--- config.mk ---
export PLATFORM = ihp-sg13g2
export DESIGN_NAME = rob_retire
export DESIGN_NICKNAME = d
export VERILOG_FILES = /design/src/rtl/rob_pkg.sv /design/src/rtl/rob_out_fifo.sv /design/src/rtl/rob_retire.sv
export SDC_FILE = /design/constraint.sdc
export NUM_CORES = 1
export LEC_CHECK = 0
export CORE_ASPECT_RATIO = 2
export CORE_MARGIN = 20
export CORE_UTILIZATION = 55
export CTS_BUF_LIST = sg13g2_buf_8
export DETAILED_ROUTE_END_ITERATION = 8
export DONT_BUFFER_PORTS = 1
export GPL_ROUTABILITY_DRIVEN = 0
export PLACE_DENSITY = 0.84
export SETUP_SLACK_MARGIN = 0.15
export SYNTH_ARGS = -nofsm -noshare
export SYNTH_HDL_FRONTEND = slang
export SYNTH_SLANG_ARGS = --single-unit
--- constraint.sdc ---
create_clock -name clk -period 1.2 [get_ports clk]
set_input_delay 0.12 -clock clk [delete_from_list [all_inputs] [get_ports clk]]
set_output_delay 0.12 -clock clk [all_outputs]
set_load 0.1 [all_outputs]
--- src/rtl/rob_pkg.sv ---
// Shared types for the reorder-buffer retire path: FSM state, default tag
// width and the {tag, data} record carried by the output FIFO.
package rob_pkg;

    localparam int ADDR_WIDTH_DEF = 4;
    localparam int DATA_WIDTH_DEF = 32;
    localparam int DEPTH          = 2 ** ADDR_WIDTH_DEF;

    typedef logic [ADDR_WIDTH_DEF-1:0] tag_t;

    typedef enum logic {
        FETCH = 1'b0,
        CHECK = 1'b1
    } retire_state_t;

    typedef struct packed {
        tag_t                      tag;
        logic [DATA_WIDTH_DEF-1:0] data;
    } rob_entry_t;

endpackage

--- src/rtl/rob_out_fifo.sv ---
// Two-entry output FIFO: push/full on the write side, valid/ready on the read
// side. A push and a pop in the same cycle leave the occupancy unchanged.
module rob_out_fifo
    import rob_pkg::*;
#(
    parameter type entry_t = rob_entry_t
) (
    input  logic   clk,
    input  logic   rst_n,
    input  logic   flush,
    input  logic   push,
    input  entry_t push_data,
    output logic   full,
    output logic   valid,
    input  logic   ready,
    output entry_t pop_data
);

    entry_t     mem [2];
    logic       wr_ptr;
    logic       rd_ptr;
    logic [1:0] count;
    logic       pop;

    assign valid    = (count != 2'd0);
    assign full     = (count == 2'd2);
    assign pop      = valid & ready;
    assign pop_data = mem[rd_ptr];

    always_ff @(posedge clk or negedge rst_n) begin
        if (!rst_n) begin
            for (int i = 0; i < 2; i++) mem[i] <= '0;
            wr_ptr <= 1'b0;
            rd_ptr <= 1'b0;
            count  <= 2'd0;
        end else if (flush) begin
            // Stored words are left as-is; only occupancy matters once empty.
            wr_ptr <= 1'b0;
            rd_ptr <= 1'b0;
            count  <= 2'd0;
        end else begin
            if (push) begin
                mem[wr_ptr] <= push_data;
                wr_ptr      <= ~wr_ptr;
            end
            if (pop) rd_ptr <= ~rd_ptr;
            count <= count + {1'b0, push} - {1'b0, pop};
        end
    end

endmodule

--- src/rtl/rob_retire.sv ---
// In-order retire stage: polls the head entry of the valid/payload memories,
// moves valid entries into a 2-deep output FIFO and clears them in the ROB.
module rob_retire
    import rob_pkg::*;
#(
    parameter int ADDR_WIDTH = 4,
    parameter int DATA_WIDTH = 32,
    parameter int CNT_WIDTH  = 32
) (
    input  logic                  clk,
    input  logic                  rst_n,
    output logic [ADDR_WIDTH-1:0] vld_addr_o,
    input  logic                  vld_i,
    output logic [ADDR_WIDTH-1:0] data_addr_o,
    input  logic [DATA_WIDTH-1:0] data_i,
    output logic                  clr_o,
    output logic [ADDR_WIDTH-1:0] clr_addr_o,
    input  logic                  flush_i,
    output logic                  out_valid_o,
    input  logic                  out_ready_i,
    output logic [ADDR_WIDTH-1:0] out_tag_o,
    output logic [DATA_WIDTH-1:0] out_data_o,
    output logic [ADDR_WIDTH-1:0] head_o,
    output logic [CNT_WIDTH-1:0]  retired_cnt_o
);

    typedef struct packed {
        logic [ADDR_WIDTH-1:0] tag;
        logic [DATA_WIDTH-1:0] data;
    } out_entry_t;

    retire_state_t         state;
    logic [ADDR_WIDTH-1:0] head;
    logic [CNT_WIDTH-1:0]  retired_cnt;
    logic                  fifo_full;
    logic                  push;
    out_entry_t            push_entry;
    out_entry_t            pop_entry;

    // Fullness is sampled before any same-cycle pop, so a draining FIFO
    // still blocks the push; the head simply gets polled again.
    assign push       = (state == CHECK) && vld_i && !fifo_full && !flush_i;
    assign push_entry = '{tag: head, data: data_i};

    always_ff @(posedge clk or negedge rst_n) begin
        if (!rst_n) begin
            state       <= FETCH;
            head        <= '0;
            retired_cnt <= '0;
        end else if (flush_i) begin
            state <= FETCH;
            head  <= '0;
        end else begin
            case (state)
                FETCH: state <= CHECK;
                CHECK: begin
                    state <= FETCH;
                    if (push) begin
                        head        <= head + 1'b1;
                        retired_cnt <= retired_cnt + 1'b1;
                    end
                end
                default: state <= FETCH;
            endcase
        end
    end

    rob_out_fifo #(
        .entry_t (out_entry_t)
    ) u_out_fifo (
        .clk       (clk),
        .rst_n     (rst_n),
        .flush     (flush_i),
        .push      (push),
        .push_data (push_entry),
        .full      (fifo_full),
        .valid     (out_valid_o),
        .ready     (out_ready_i),
        .pop_data  (pop_entry)
    );

    assign vld_addr_o    = head;
    assign data_addr_o   = head;
    assign clr_o         = push;
    assign clr_addr_o    = head;
    assign head_o        = head;
    assign retired_cnt_o = retired_cnt;
    assign out_tag_o     = pop_entry.tag;
    assign out_data_o    = pop_entry.data;

endmodule

==> results.py, run 1 <==
metrics = {
    "critical_path": {
        "worstSetupPathDepth": 6,
        "critPathArrivalTime_ns": 1.40,
        "crit_path_start_kind": "flop",
        "slowest_delay_ns": 0.25,
        "crit_family": "simple AND/OR/NAND/NOR gates",
        "r2r-end": "retired_cnt_o[19]",
        "reg2reg_slack_ns": -0.05,
        "path_max_fanout": 5,
        "rr_worst_depth": 6,
        "crit_end": "retired_cnt_o[19]",
        "cp.required_ns": 1.35,
        "endpoint_kind": "flop",
        "r2r-start": "u_out_fifo.count[1]",
        "crit_buf_inv": 2,
        "slowest_stage": "or4_1",
        "cp-startpoint": "u_out_fifo.count[1]",
        "path_cells": "nor2b_2, or4_1, buf_8, buf_16, nor4_2, xor2_1",
        "crit_type": "reg2reg",
    },
    "power": {
        "power_density_mw_per_mm2": 950.2,
        "swShare_pct": 25.03,
        "p_leak_nw": 376.6,
        "peakVddDrop_mv": 11.24,
        "power.switching_mw": 3.449,
        "p_comb_share_pct": 23.4,
        "pwr-share-clk_pct": 32.3,
        "p_int_mw": 10.33,
        "total_power_mw": 13.78,
        "power_frac_seq_pct": 44.3,
    },
    "sta": {
        "max_clock_freq_mhz": 799.0,
        "slew_violations": 0,
        "drv_fanout": 2,
        "grt_setup_unrepaired": "true",
        "worst_pin_slew_ns": 0.4830,
        "fin_tns_setup_ns": -0.05161,
        "whs_ns": -0.05448,
        "post-route-period-util_pct": 104.3,
        "skew_ns": 0.007146,
        "relSlewSlack_pct": 80.74,
        "worst_slack_ns": -0.05161,
        "hold_viol": 104,
        "min_period_ns": 1.252,
        "setup_violations": 1,
    },
    "final_layout": {
        "fin_nets": 629,
        "drive_above_1_share_pct": 41.42,
        "syn_to_final_growth_pct": 48.66,
        "final_common_cell": "dfrbpq_1",
        "fin_area_sq_mm": 0.01450,
        "diodes": 0,
        "finish.utilization_pct": 83.64,
        "layout_common_cells": "81 x dfrbpq_1, 72 x mux2_1, 70 x buf_8",
    },
    "routing": {
        "via_per_inst": 6.536,
        "ant_nets": 0,
        "first_pass_iters": 4,
        "num_vias": 3961,
        "wl_per_cell_um": 37.19,
        "drc": 0,
        "drt_iter0_markers": 261,
        "wl_um": 22540,
    },
    "synth": {
        "mappedNetlistNets": 429,
        "yosys_warnings": 1,
        "synth_area_leaders": "dfrbpq_1 57%, mux2_1 19%, xor2_1 3.6%, nor4_2 3.3%, buf_16 2.8%",
        "syn_area_sq_mm": 0.009754,
        "synth.top_cell.area_share_pct": 56.75,
        "seq_area_frac_synth_pct": 56.75,
        "ys_seq_elements": 113,
        "synth_area_per_cell_sq_um": 24.88,
        "netlist_instances": 392,
        "yosys.area.top_type": "dfrbpq_1",
        "synth_cell_types": 33,
    },
    "placed_design": {
        "port_buffers": 0,
        "post-dp-hpwl_um": 13380,
        "placement.cell_area_sq_mm": 0.01124,
    },
    "clock_tree": {
        "cts_buffer_depth": 3,
        "root_buffer": "buf_8",
        "clock_sinks": 113,
        "insertion_delay_ns": 0.30,
        "cts.htree.levels": 5,
        "clkTransAtPathRegs_ns": 0.02,
        "cts_tree": "done",
        "cts_inserted_buffers": 49,
    },
    "die": {
        "die_h_um": 228.3,
        "die_area_sq_mm": 0.03063,
        "die_x_um": 134.2,
        "num_io_pins": 123,
        "start_util_pct": 56.26,
        "core-area_sq_mm": 0.01734,
        "n_tap_cell": 0,
        "fp-row-count": 49,
    },
    "grt": {
        "gr-total-overflow": 0,
        "grt_pass1_vias": 3976,
        "grt_pass1_wl_um": 31520,
        "grt_max_degree": 114,
        "grt_util_all_layers_pct": 9.622,
        "antenna_found_initial": 0,
    },
    "status": {
        "violations": "hold timing, fanout limit, setup timing",
        "run_status": "finished with violations",
    },
    "min_path": {
        "min_path_type": "in2async",
    },
    "flow_run": {
        "max_cap_violations": 0,
    },
}
==> registers in the layout, summed over array words and instances, names as in the netlist <==
| signal | flops |
|---|---|
| u_out_fifo.wr_ptr | 1 |
| u_out_fifo.rd_ptr | 1 |
| state | 1 |
| u_out_fifo.mem | 72 |
| retired_cnt_o | 32 |
| clr_addr_o | 4 |
| u_out_fifo.count | 2 |
==> kinds of logic after synthesis <==
logic type | Yosys count | synth area share, %
DFF | 113 | 56.75
muxes | 109 | 20.41
and+or+nand+nor | 88 | 10.60
buffers and inverters | 40 | 6.176
xor gates and xnor gates | 38 | 5.655
AOI/OAI and AO/OA | 4 | 0.4092
==> layout make-up <==
class                      count  area (sq um)
clock buffer                  49          1156
sequential                   113          5594
fill                         467          2836
inverter                       5         27.22
timing repair buffer         184          3876
multi-input combinational    239          3761
clock inverter                16         87.09
==> per-layer routing <==
metal | vias up | wire (um) | track usage, %
Metal1 | 1891 | - | -
Metal3 | 125 | 8487 | 12.40
Metal4 | 0 | 810 | 0.09266
Metal2 | 1945 | 13240 | 27.95
Metal5 | - | 0 | 0
==> stage by stage <==
stage,std cells,hold WS (ns),setup slack (ns)
2_1_floorplan,392,0.2170,-0.3866
3_3_place_gp,462,0.1831,0.04444
3_5_place_dp,462,0.1806,-0.01448
4_1_cts,583,-0.05419,0.04307
5_1_grt,606,-0.02572,-0.1013
6_report,606,-0.05448,-0.05161
==> cells in the mapped netlist <==
| cell | number |
|---|---|
| dfrbpq_1 | 113 |
| mux2_1 | 102 |
| xor2_1 | 24 |
| buf_1 | 17 |
| nor4_2 | 15 |
| xnor2_1 | 14 |
| nand2_1 | 12 |
| nand3_1 | 12 |
| nor2_1 | 9 |
| mux2_2 | 7 |
| nand4_1 | 7 |
| nor3_1 | 7 |
| buf_16 | 6 |
| buf_4 | 5 |
| inv_1 | 5 |
| and2_1 | 4 |
| and3_1 | 4 |
| buf_2 | 4 |
| and4_1 | 3 |
| buf_8 | 3 |
| nor4_1 | 3 |
| a21oi_1 | 2 |
| nand2b_1 | 2 |
| nand3b_1 | 2 |
| nor2b_2 | 2 |
| a21o_1 | 1 |
| nand2_2 | 1 |
| nor3_2 | 1 |
| o21ai_1 | 1 |
| or2_1 | 1 |
| or2_2 | 1 |
| or3_1 | 1 |
| or4_1 | 1 |
==> what timing repair did <==
item | in CTS | in global routing
setup endpoints to repair | 136 | 150
hold buffers | 34 | 1
resized for setup | 70 | 45
setup buffers | 22 | 21
hold endpoints to repair | 106 | 9
pin swaps | 22 | 15
==> how the worst min path moves through the flow <==
| stage | cells past startpoint | to | slack (ns) | startpoint |
|---|---|---|---|---|
| floorplan | 0 | clr_addr_o[2] | 0.22 | rst_n |
| detailed placement | 1 | u_out_fifo.count[1] | 0.18 | flush_i |
| CTS | 0 | u_out_fifo.mem[14] | -0.05 | rst_n |
| finish | 0 | u_out_fifo.mem[11] | -0.05 | rst_n |
| global placement | 1 | clr_addr_o[3] | 0.18 | flush_i |
| global route | 0 | u_out_fifo.mem[11] | -0.03 | rst_n |
==> power by group through the flow <==
stage | clock network (mW) | registers (mW) | logic [mW]
after detailed placement | 0 | 6.11 | 2.98
after CTS | 4.41 | 6.08 | 3.15
after global routing | 4.67 | 6.14 | 3.31
after global placement | 0 | 6.09 | 2.96
final | 4.45 | 6.11 | 3.22
after floorplan | 0 | 6.27 | 1.73
Note: power is estimated with default switching activity, not from simulation.
==> run 2, diff against run 1 <==
--- a/config.mk
+++ b/config.mk
@@ -5,6 +5,7 @@
 export SDC_FILE = /design/constraint.sdc
 export NUM_CORES = 1
 export LEC_CHECK = 0
+export ABC_AREA = 0
 export CORE_ASPECT_RATIO = 2
 export CORE_MARGIN = 20
 export CORE_UTILIZATION = 55
==> constraint.sdc (replaced) <==
create_clock -name clk -period 1.2 [get_ports clk]
set_input_delay 0.12 -clock clk [delete_from_list [all_inputs] [get_ports clk]]
set_output_delay 0.12 -clock clk [all_outputs]
set_load 0.005 [all_outputs]
==> results.py, run 2 (synthesis results as in run 1) <==
metrics = {
    "status": {
        "run_status": "finished with violations",
        "violations": "hold timing, fanout limit",
    },
    "sta": {
        "post-route-period-util_pct": 96.92,
        "max_clock_freq_mhz": 859.8,
        "grt_setup_unrepaired": "true",
        "fin_tns_setup_ns": 0,
        "worst_slack_ns": 0.03698,
        "slew_violations": 0,
        "relSlewSlack_pct": 91.44,
        "drv_fanout": 1,
        "min_period_ns": 1.163,
        "whs_ns": -0.04861,
        "hold_viol": 35,
        "worst_pin_slew_ns": 0.2146,
        "skew_ns": 0.005702,
        "setup_violations": 0,
    },
    "grt": {
        "grt_max_degree": 92,
        "gr-total-overflow": 0,
        "grt_pass1_wl_um": 27840,
        "grt_pass1_vias": 3669,
        "antenna_found_initial": 0,
        "grt_util_all_layers_pct": 8.538,
    },
    "critical_path": {
        "path_cells": "and4_2, nand4_1, buf_4, nor4_2, xor2_1",
        "crit_family": "simple AND/OR/NAND/NOR gates",
        "crit_buf_inv": 1,
        "rr_worst_depth": 5,
        "reg2reg_slack_ns": 0.04,
        "endpoint_kind": "flop",
        "r2r-end": "retired_cnt_o[25]",
        "critPathArrivalTime_ns": 1.33,
        "path_max_fanout": 8,
        "crit_path_start_kind": "flop",
        "cp.required_ns": 1.37,
        "crit_type": "reg2reg",
        "r2r-start": "retired_cnt_o[14]",
        "slowest_stage": "and4_2",
        "slowest_delay_ns": 0.22,
    },
    "clock_tree": {
        "clkTransAtPathRegs_ns": 0.02,
        "root_buffer": "buf_8",
        "insertion_delay_ns": 0.30,
        "clock_sinks": 113,
        "cts_tree": "done",
        "cts_inserted_buffers": 49,
        "cts_buffer_depth": 3,
        "cts.htree.levels": 5,
    },
    "routing": {
        "num_vias": 3577,
        "wl_per_cell_um": 35.57,
        "drt_iter0_markers": 123,
        "drc": 0,
        "ant_nets": 0,
        "wl_um": 19490,
        "first_pass_iters": 5,
        "via_per_inst": 6.527,
    },
    "final_layout": {
        "regMostFlops": "u_out_fifo.mem",
        "final_common_cell": "dfrbpq_1",
        "drive_above_1_share_pct": 25.73,
        "fin_cells": 548,
        "finish.utilization_pct": 71.50,
        "syn_to_final_growth_pct": 27.08,
        "largest_reg_flops": 72,
        "fin_nets": 572,
        "fin_area_sq_mm": 0.01240,
        "diodes": 0,
        "layout_common_cells": "105 x dfrbpq_1, 102 x mux2_1, 67 x buf_8",
    },
    "die": {
        "die_x_um": 134.2,
        "core-area_sq_mm": 0.01734,
        "fp-row-count": 49,
        "num_io_pins": 123,
        "die_h_um": 228.3,
        "start_util_pct": 56.26,
        "die_area_sq_mm": 0.03063,
        "n_tap_cell": 0,
    },
    "power": {
        "peakVddDrop_mv": 12.79,
        "power_density_mw_per_mm2": 921.2,
        "total_power_mw": 11.42,
        "p_leak_nw": 436.0,
    },
    "flow_run": {
        "max_cap_violations": 0,
    },
    "min_path": {
        "min_path_type": "in2async",
    },
    "placed_design": {
        "post-dp-hpwl_um": 12270,
        "pre_cts_slack_ns": -0.02984,
        "placement.cell_area_sq_mm": 0.009687,
        "port_buffers": 0,
        "dp.cells": 410,
    },
}
==> run 2: what timing repair did <==
item                                    in CTS  in global routing
endpoints found under the setup margin     108                129
hold buffers                                36                  0
resized for setup                           48                 36
pin swaps                                   24                 19
hold endpoints to repair                    95                  0
setup buffers                               18                 16
==> run 2: how the worst max path moves through the flow <==
stage,slack [ns],from,cells past startpoint,endpoint
after floorplan,0.14,retired_cnt_o[13],6,retired_cnt_o[25]
after global placement,0.02,retired_cnt_o[14],5,retired_cnt_o[25]
after detailed placement,-0.03,state,5,retired_cnt_o[15]
after CTS,0.09,state,6,retired_cnt_o[13]
after global routing,-0.005,retired_cnt_o[10],5,retired_cnt_o[30]
final,0.04,retired_cnt_o[14],5,retired_cnt_o[25]
==> run 2: report_power, final <==
group | internal, mW | switching (mW)
Combinational | 0.590 | 0.351
Sequential | 5.86 | 0.206
Clock | 3.02 | 1.39
Total | 9.47 | 1.95
==> run 2: metal layers <==
layer	vias to the layer above	track usage [%]	wire [um]
Metal5	-	0	2
Metal4	2	0	288
Metal3	55	11.71	7933
Metal1	1776	-	-
Metal2	1744	23.95	11270
==> run 2: layout make-up <==
cell class	instances	area, sq um
Sequential cell	113	5550
Timing Repair Buffer	127	1882
Clock buffer	49	1156
Inverter	5	27.22
Multi-Input combinational cell	239	3700
Clock inverter	15	81.65
Fill cell	667	4941
==> run 3, diff against run 2 <==
--- a/config.mk
+++ b/config.mk
@@ -14,6 +14,7 @@
 export DONT_BUFFER_PORTS = 1
 export GPL_ROUTABILITY_DRIVEN = 0
 export PLACE_DENSITY = 0.84
+export RECOVER_POWER = 100
 export SETUP_SLACK_MARGIN = 0.15
 export SYNTH_ARGS = -nofsm -noshare
 export SYNTH_HDL_FRONTEND = slang
==> constraint.sdc (replaced) <==
create_clock -name clk -period 1.47 [get_ports clk]
set_input_delay 0.147 -clock clk [delete_from_list [all_inputs] [get_ports clk]]
set_output_delay 0.147 -clock clk [all_outputs]
set_load 0.005 [all_outputs]
==> results.py, run 3 (synthesis results as in run 1) <==
metrics = {
    "sta": {
        "skew_ns": 0.006676,
        "whs_ns": -0.03295,
        "grt_setup_unrepaired": "true",
        "relSlewSlack_pct": 87.02,
        "drv_fanout": 1,
        "max_clock_freq_mhz": 752.8,
        "setup_violations": 0,
        "min_period_ns": 1.328,
        "hold_viol": 33,
        "worst_pin_slew_ns": 0.3255,
        "worst_slack_ns": 0.1417,
        "fin_tns_setup_ns": 0,
        "slew_violations": 0,
        "post-route-period-util_pct": 90.36,
    },
    "placed_design": {
        "dp.cells": 394,
        "pre_cts_slack_ns": 0.06969,
        "post-dp-hpwl_um": 12380,
        "port_buffers": 0,
    },
    "critical_path": {
        "cp.required_ns": 1.64,
        "cp-startpoint": "u_out_fifo.count[0]",
        "crit_buf_inv": 2,
        "endpoint_kind": "flop",
        "r2r-start": "u_out_fifo.count[0]",
        "slowest_delay_ns": 0.26,
        "crit_path_start_kind": "flop",
        "critPathArrivalTime_ns": 1.50,
        "path_max_fanout": 8,
        "crit_type": "reg2reg",
        "path_cells": "nor2b_1, or4_1, buf_1, buf_4, nor4_1, xor2_1",
        "slowest_stage": "or4_1",
        "crit_family": "simple AND/OR/NAND/NOR gates",
    },
    "final_layout": {
        "regMostFlops": "u_out_fifo.mem",
        "multi_input_area_sq_mm": 0.003471,
        "fin_cells": 506,
        "layout.area.seq_sq_mm": 0.005536,
        "final_common_cell": "dfrbpq_1",
        "largest_reg_flops": 72,
        "fin_nets": 530,
        "layout_common_cells": "113 x dfrbpq_1, 102 x mux2_1, 51 x buf_8",
        "diodes": 0,
        "fillers": 725,
        "syn_to_final_growth_pct": 15.94,
        "drive_above_1_share_pct": 15.02,
    },
    "power": {
        "peakVddDrop_mv": 5.406,
        "total_power_mw": 9.253,
        "power_density_mw_per_mm2": 818.2,
        "p_comb_share_pct": 7.5,
        "swShare_pct": 17.02,
        "power_frac_seq_pct": 53.7,
        "power.switching_mw": 1.575,
        "p_leak_nw": 479.3,
        "pwr-share-clk_pct": 38.8,
        "p_int_mw": 7.678,
    },
    "die": {
        "die_area_sq_mm": 0.03063,
        "core-area_sq_mm": 0.01734,
        "num_io_pins": 123,
        "fp-row-count": 49,
        "n_tap_cell": 0,
        "die_x_um": 134.2,
        "start_util_pct": 56.26,
        "die_h_um": 228.3,
    },
    "routing": {
        "ant_nets": 0,
        "drt_iter0_markers": 212,
        "wl_um": 18550,
        "first_pass_iters": 4,
        "wl_per_cell_um": 36.65,
        "num_vias": 3364,
        "drc": 0,
        "via_per_inst": 6.648,
    },
    "grt": {
        "grt.metal3_usage_pct": 12.15,
        "use_metal2_pct": 22.75,
        "gr-total-overflow": 0,
        "grt_pass1_vias": 3563,
        "grt_util_all_layers_pct": 8.407,
        "grt_most_used_layer": "Metal2",
        "grt_pass1_wl_um": 27440,
        "antenna_found_initial": 0,
        "grt_max_degree": 88,
        "gr-usage-metal4_pct": 0.01544,
    },
    "clock_tree": {
        "cts.htree.levels": 5,
        "clkTransAtPathRegs_ns": 0.02,
        "cts_buffer_depth": 3,
        "cts_inserted_buffers": 49,
        "clock_sinks": 113,
        "root_buffer": "buf_8",
        "cts_tree": "done",
        "insertion_delay_ns": 0.30,
    },
    "min_path": {
        "min_path_type": "in2async",
    },
    "status": {
        "run_status": "finished with violations",
        "violations": "hold timing, fanout limit",
    },
    "flow_run": {
        "max_cap_violations": 0,
    },
}
run 3: cell types whose count changed in the layout (fill, tap and decap cells not counted), sizes merged:
cell         change
buf             -44
dlygate4sd3      +2
run 3: timing repair:
action                     CTS  global route
hold buffers                36             2
hold endpoints to repair    83             2
pin swaps                    1             1
resized for setup            1             6
setup buffers                5             0
setup endpoints to repair   12            24
run 3: final timing paths:
kind	cells past startpoint	endpoint	slack, ns
worst max-delay path	6	retired_cnt_o[28]	0.14
worst min-delay path	0	u_out_fifo.mem[49]	-0.03
worst max register to register	6	retired_cnt_o[28]	0.14
worst min register to register	1	state	0.28
max in group asynchronous	4	u_out_fifo.mem[16]	0.45
min in group clk	2	retired_cnt_o[2]	0.01
run 3: per-layer routing:
layer,part of all wire (%),up-vias,wire length [um]
Metal2,57,1650,10540
Metal1,-,1685,-
Metal4,0.61,0,114
Metal3,43,29,7895
Metal5,0,-,0
run 3: power by group through the flow:
stage,Sequential [mW],Clock [mW],Combinational (mW)
floorplan,4.94,0,0.478
CTS,4.96,3.60,0.695
detailed placement,4.99,0,0.602
finish,4.97,3.59,0.695
global route,5.00,3.78,0.758
global placement,4.96,0,0.588
run 3: final cells by class:
class | instances | area share, %
timing repair buffer | 85 | 9.177
multi-input combinational | 239 | 30.69
sequential | 113 | 48.95
clock inverter | 15 | 0.7220
inverter | 5 | 0.2407
clock buffer | 49 | 10.22
run 3: worst register-to-register path: stages (launching register included):
cell,delay (ns)
dfrbpq_1,0.22
nor2b_1,0.14
or4_1,0.26
buf_1,0.11
buf_4,0.11
nor4_1,0.21
xor2_1,0.15
run 3: stage by stage:
| stage | hold WS (ns) | cell area, sq um | util [%] |
|---|---|---|---|
| floorplan | 0.2440 | 9754 | - |
| global placement | 0.2112 | 9504 | 54.82 |
| detailed placement | 0.2161 | 9511 | 54.86 |
| CTS | 0.002572 | 11380 | 65.62 |
| global route | 0.005309 | 11310 | 65.23 |
| finish | -0.03295 | 11310 | 65.23 |
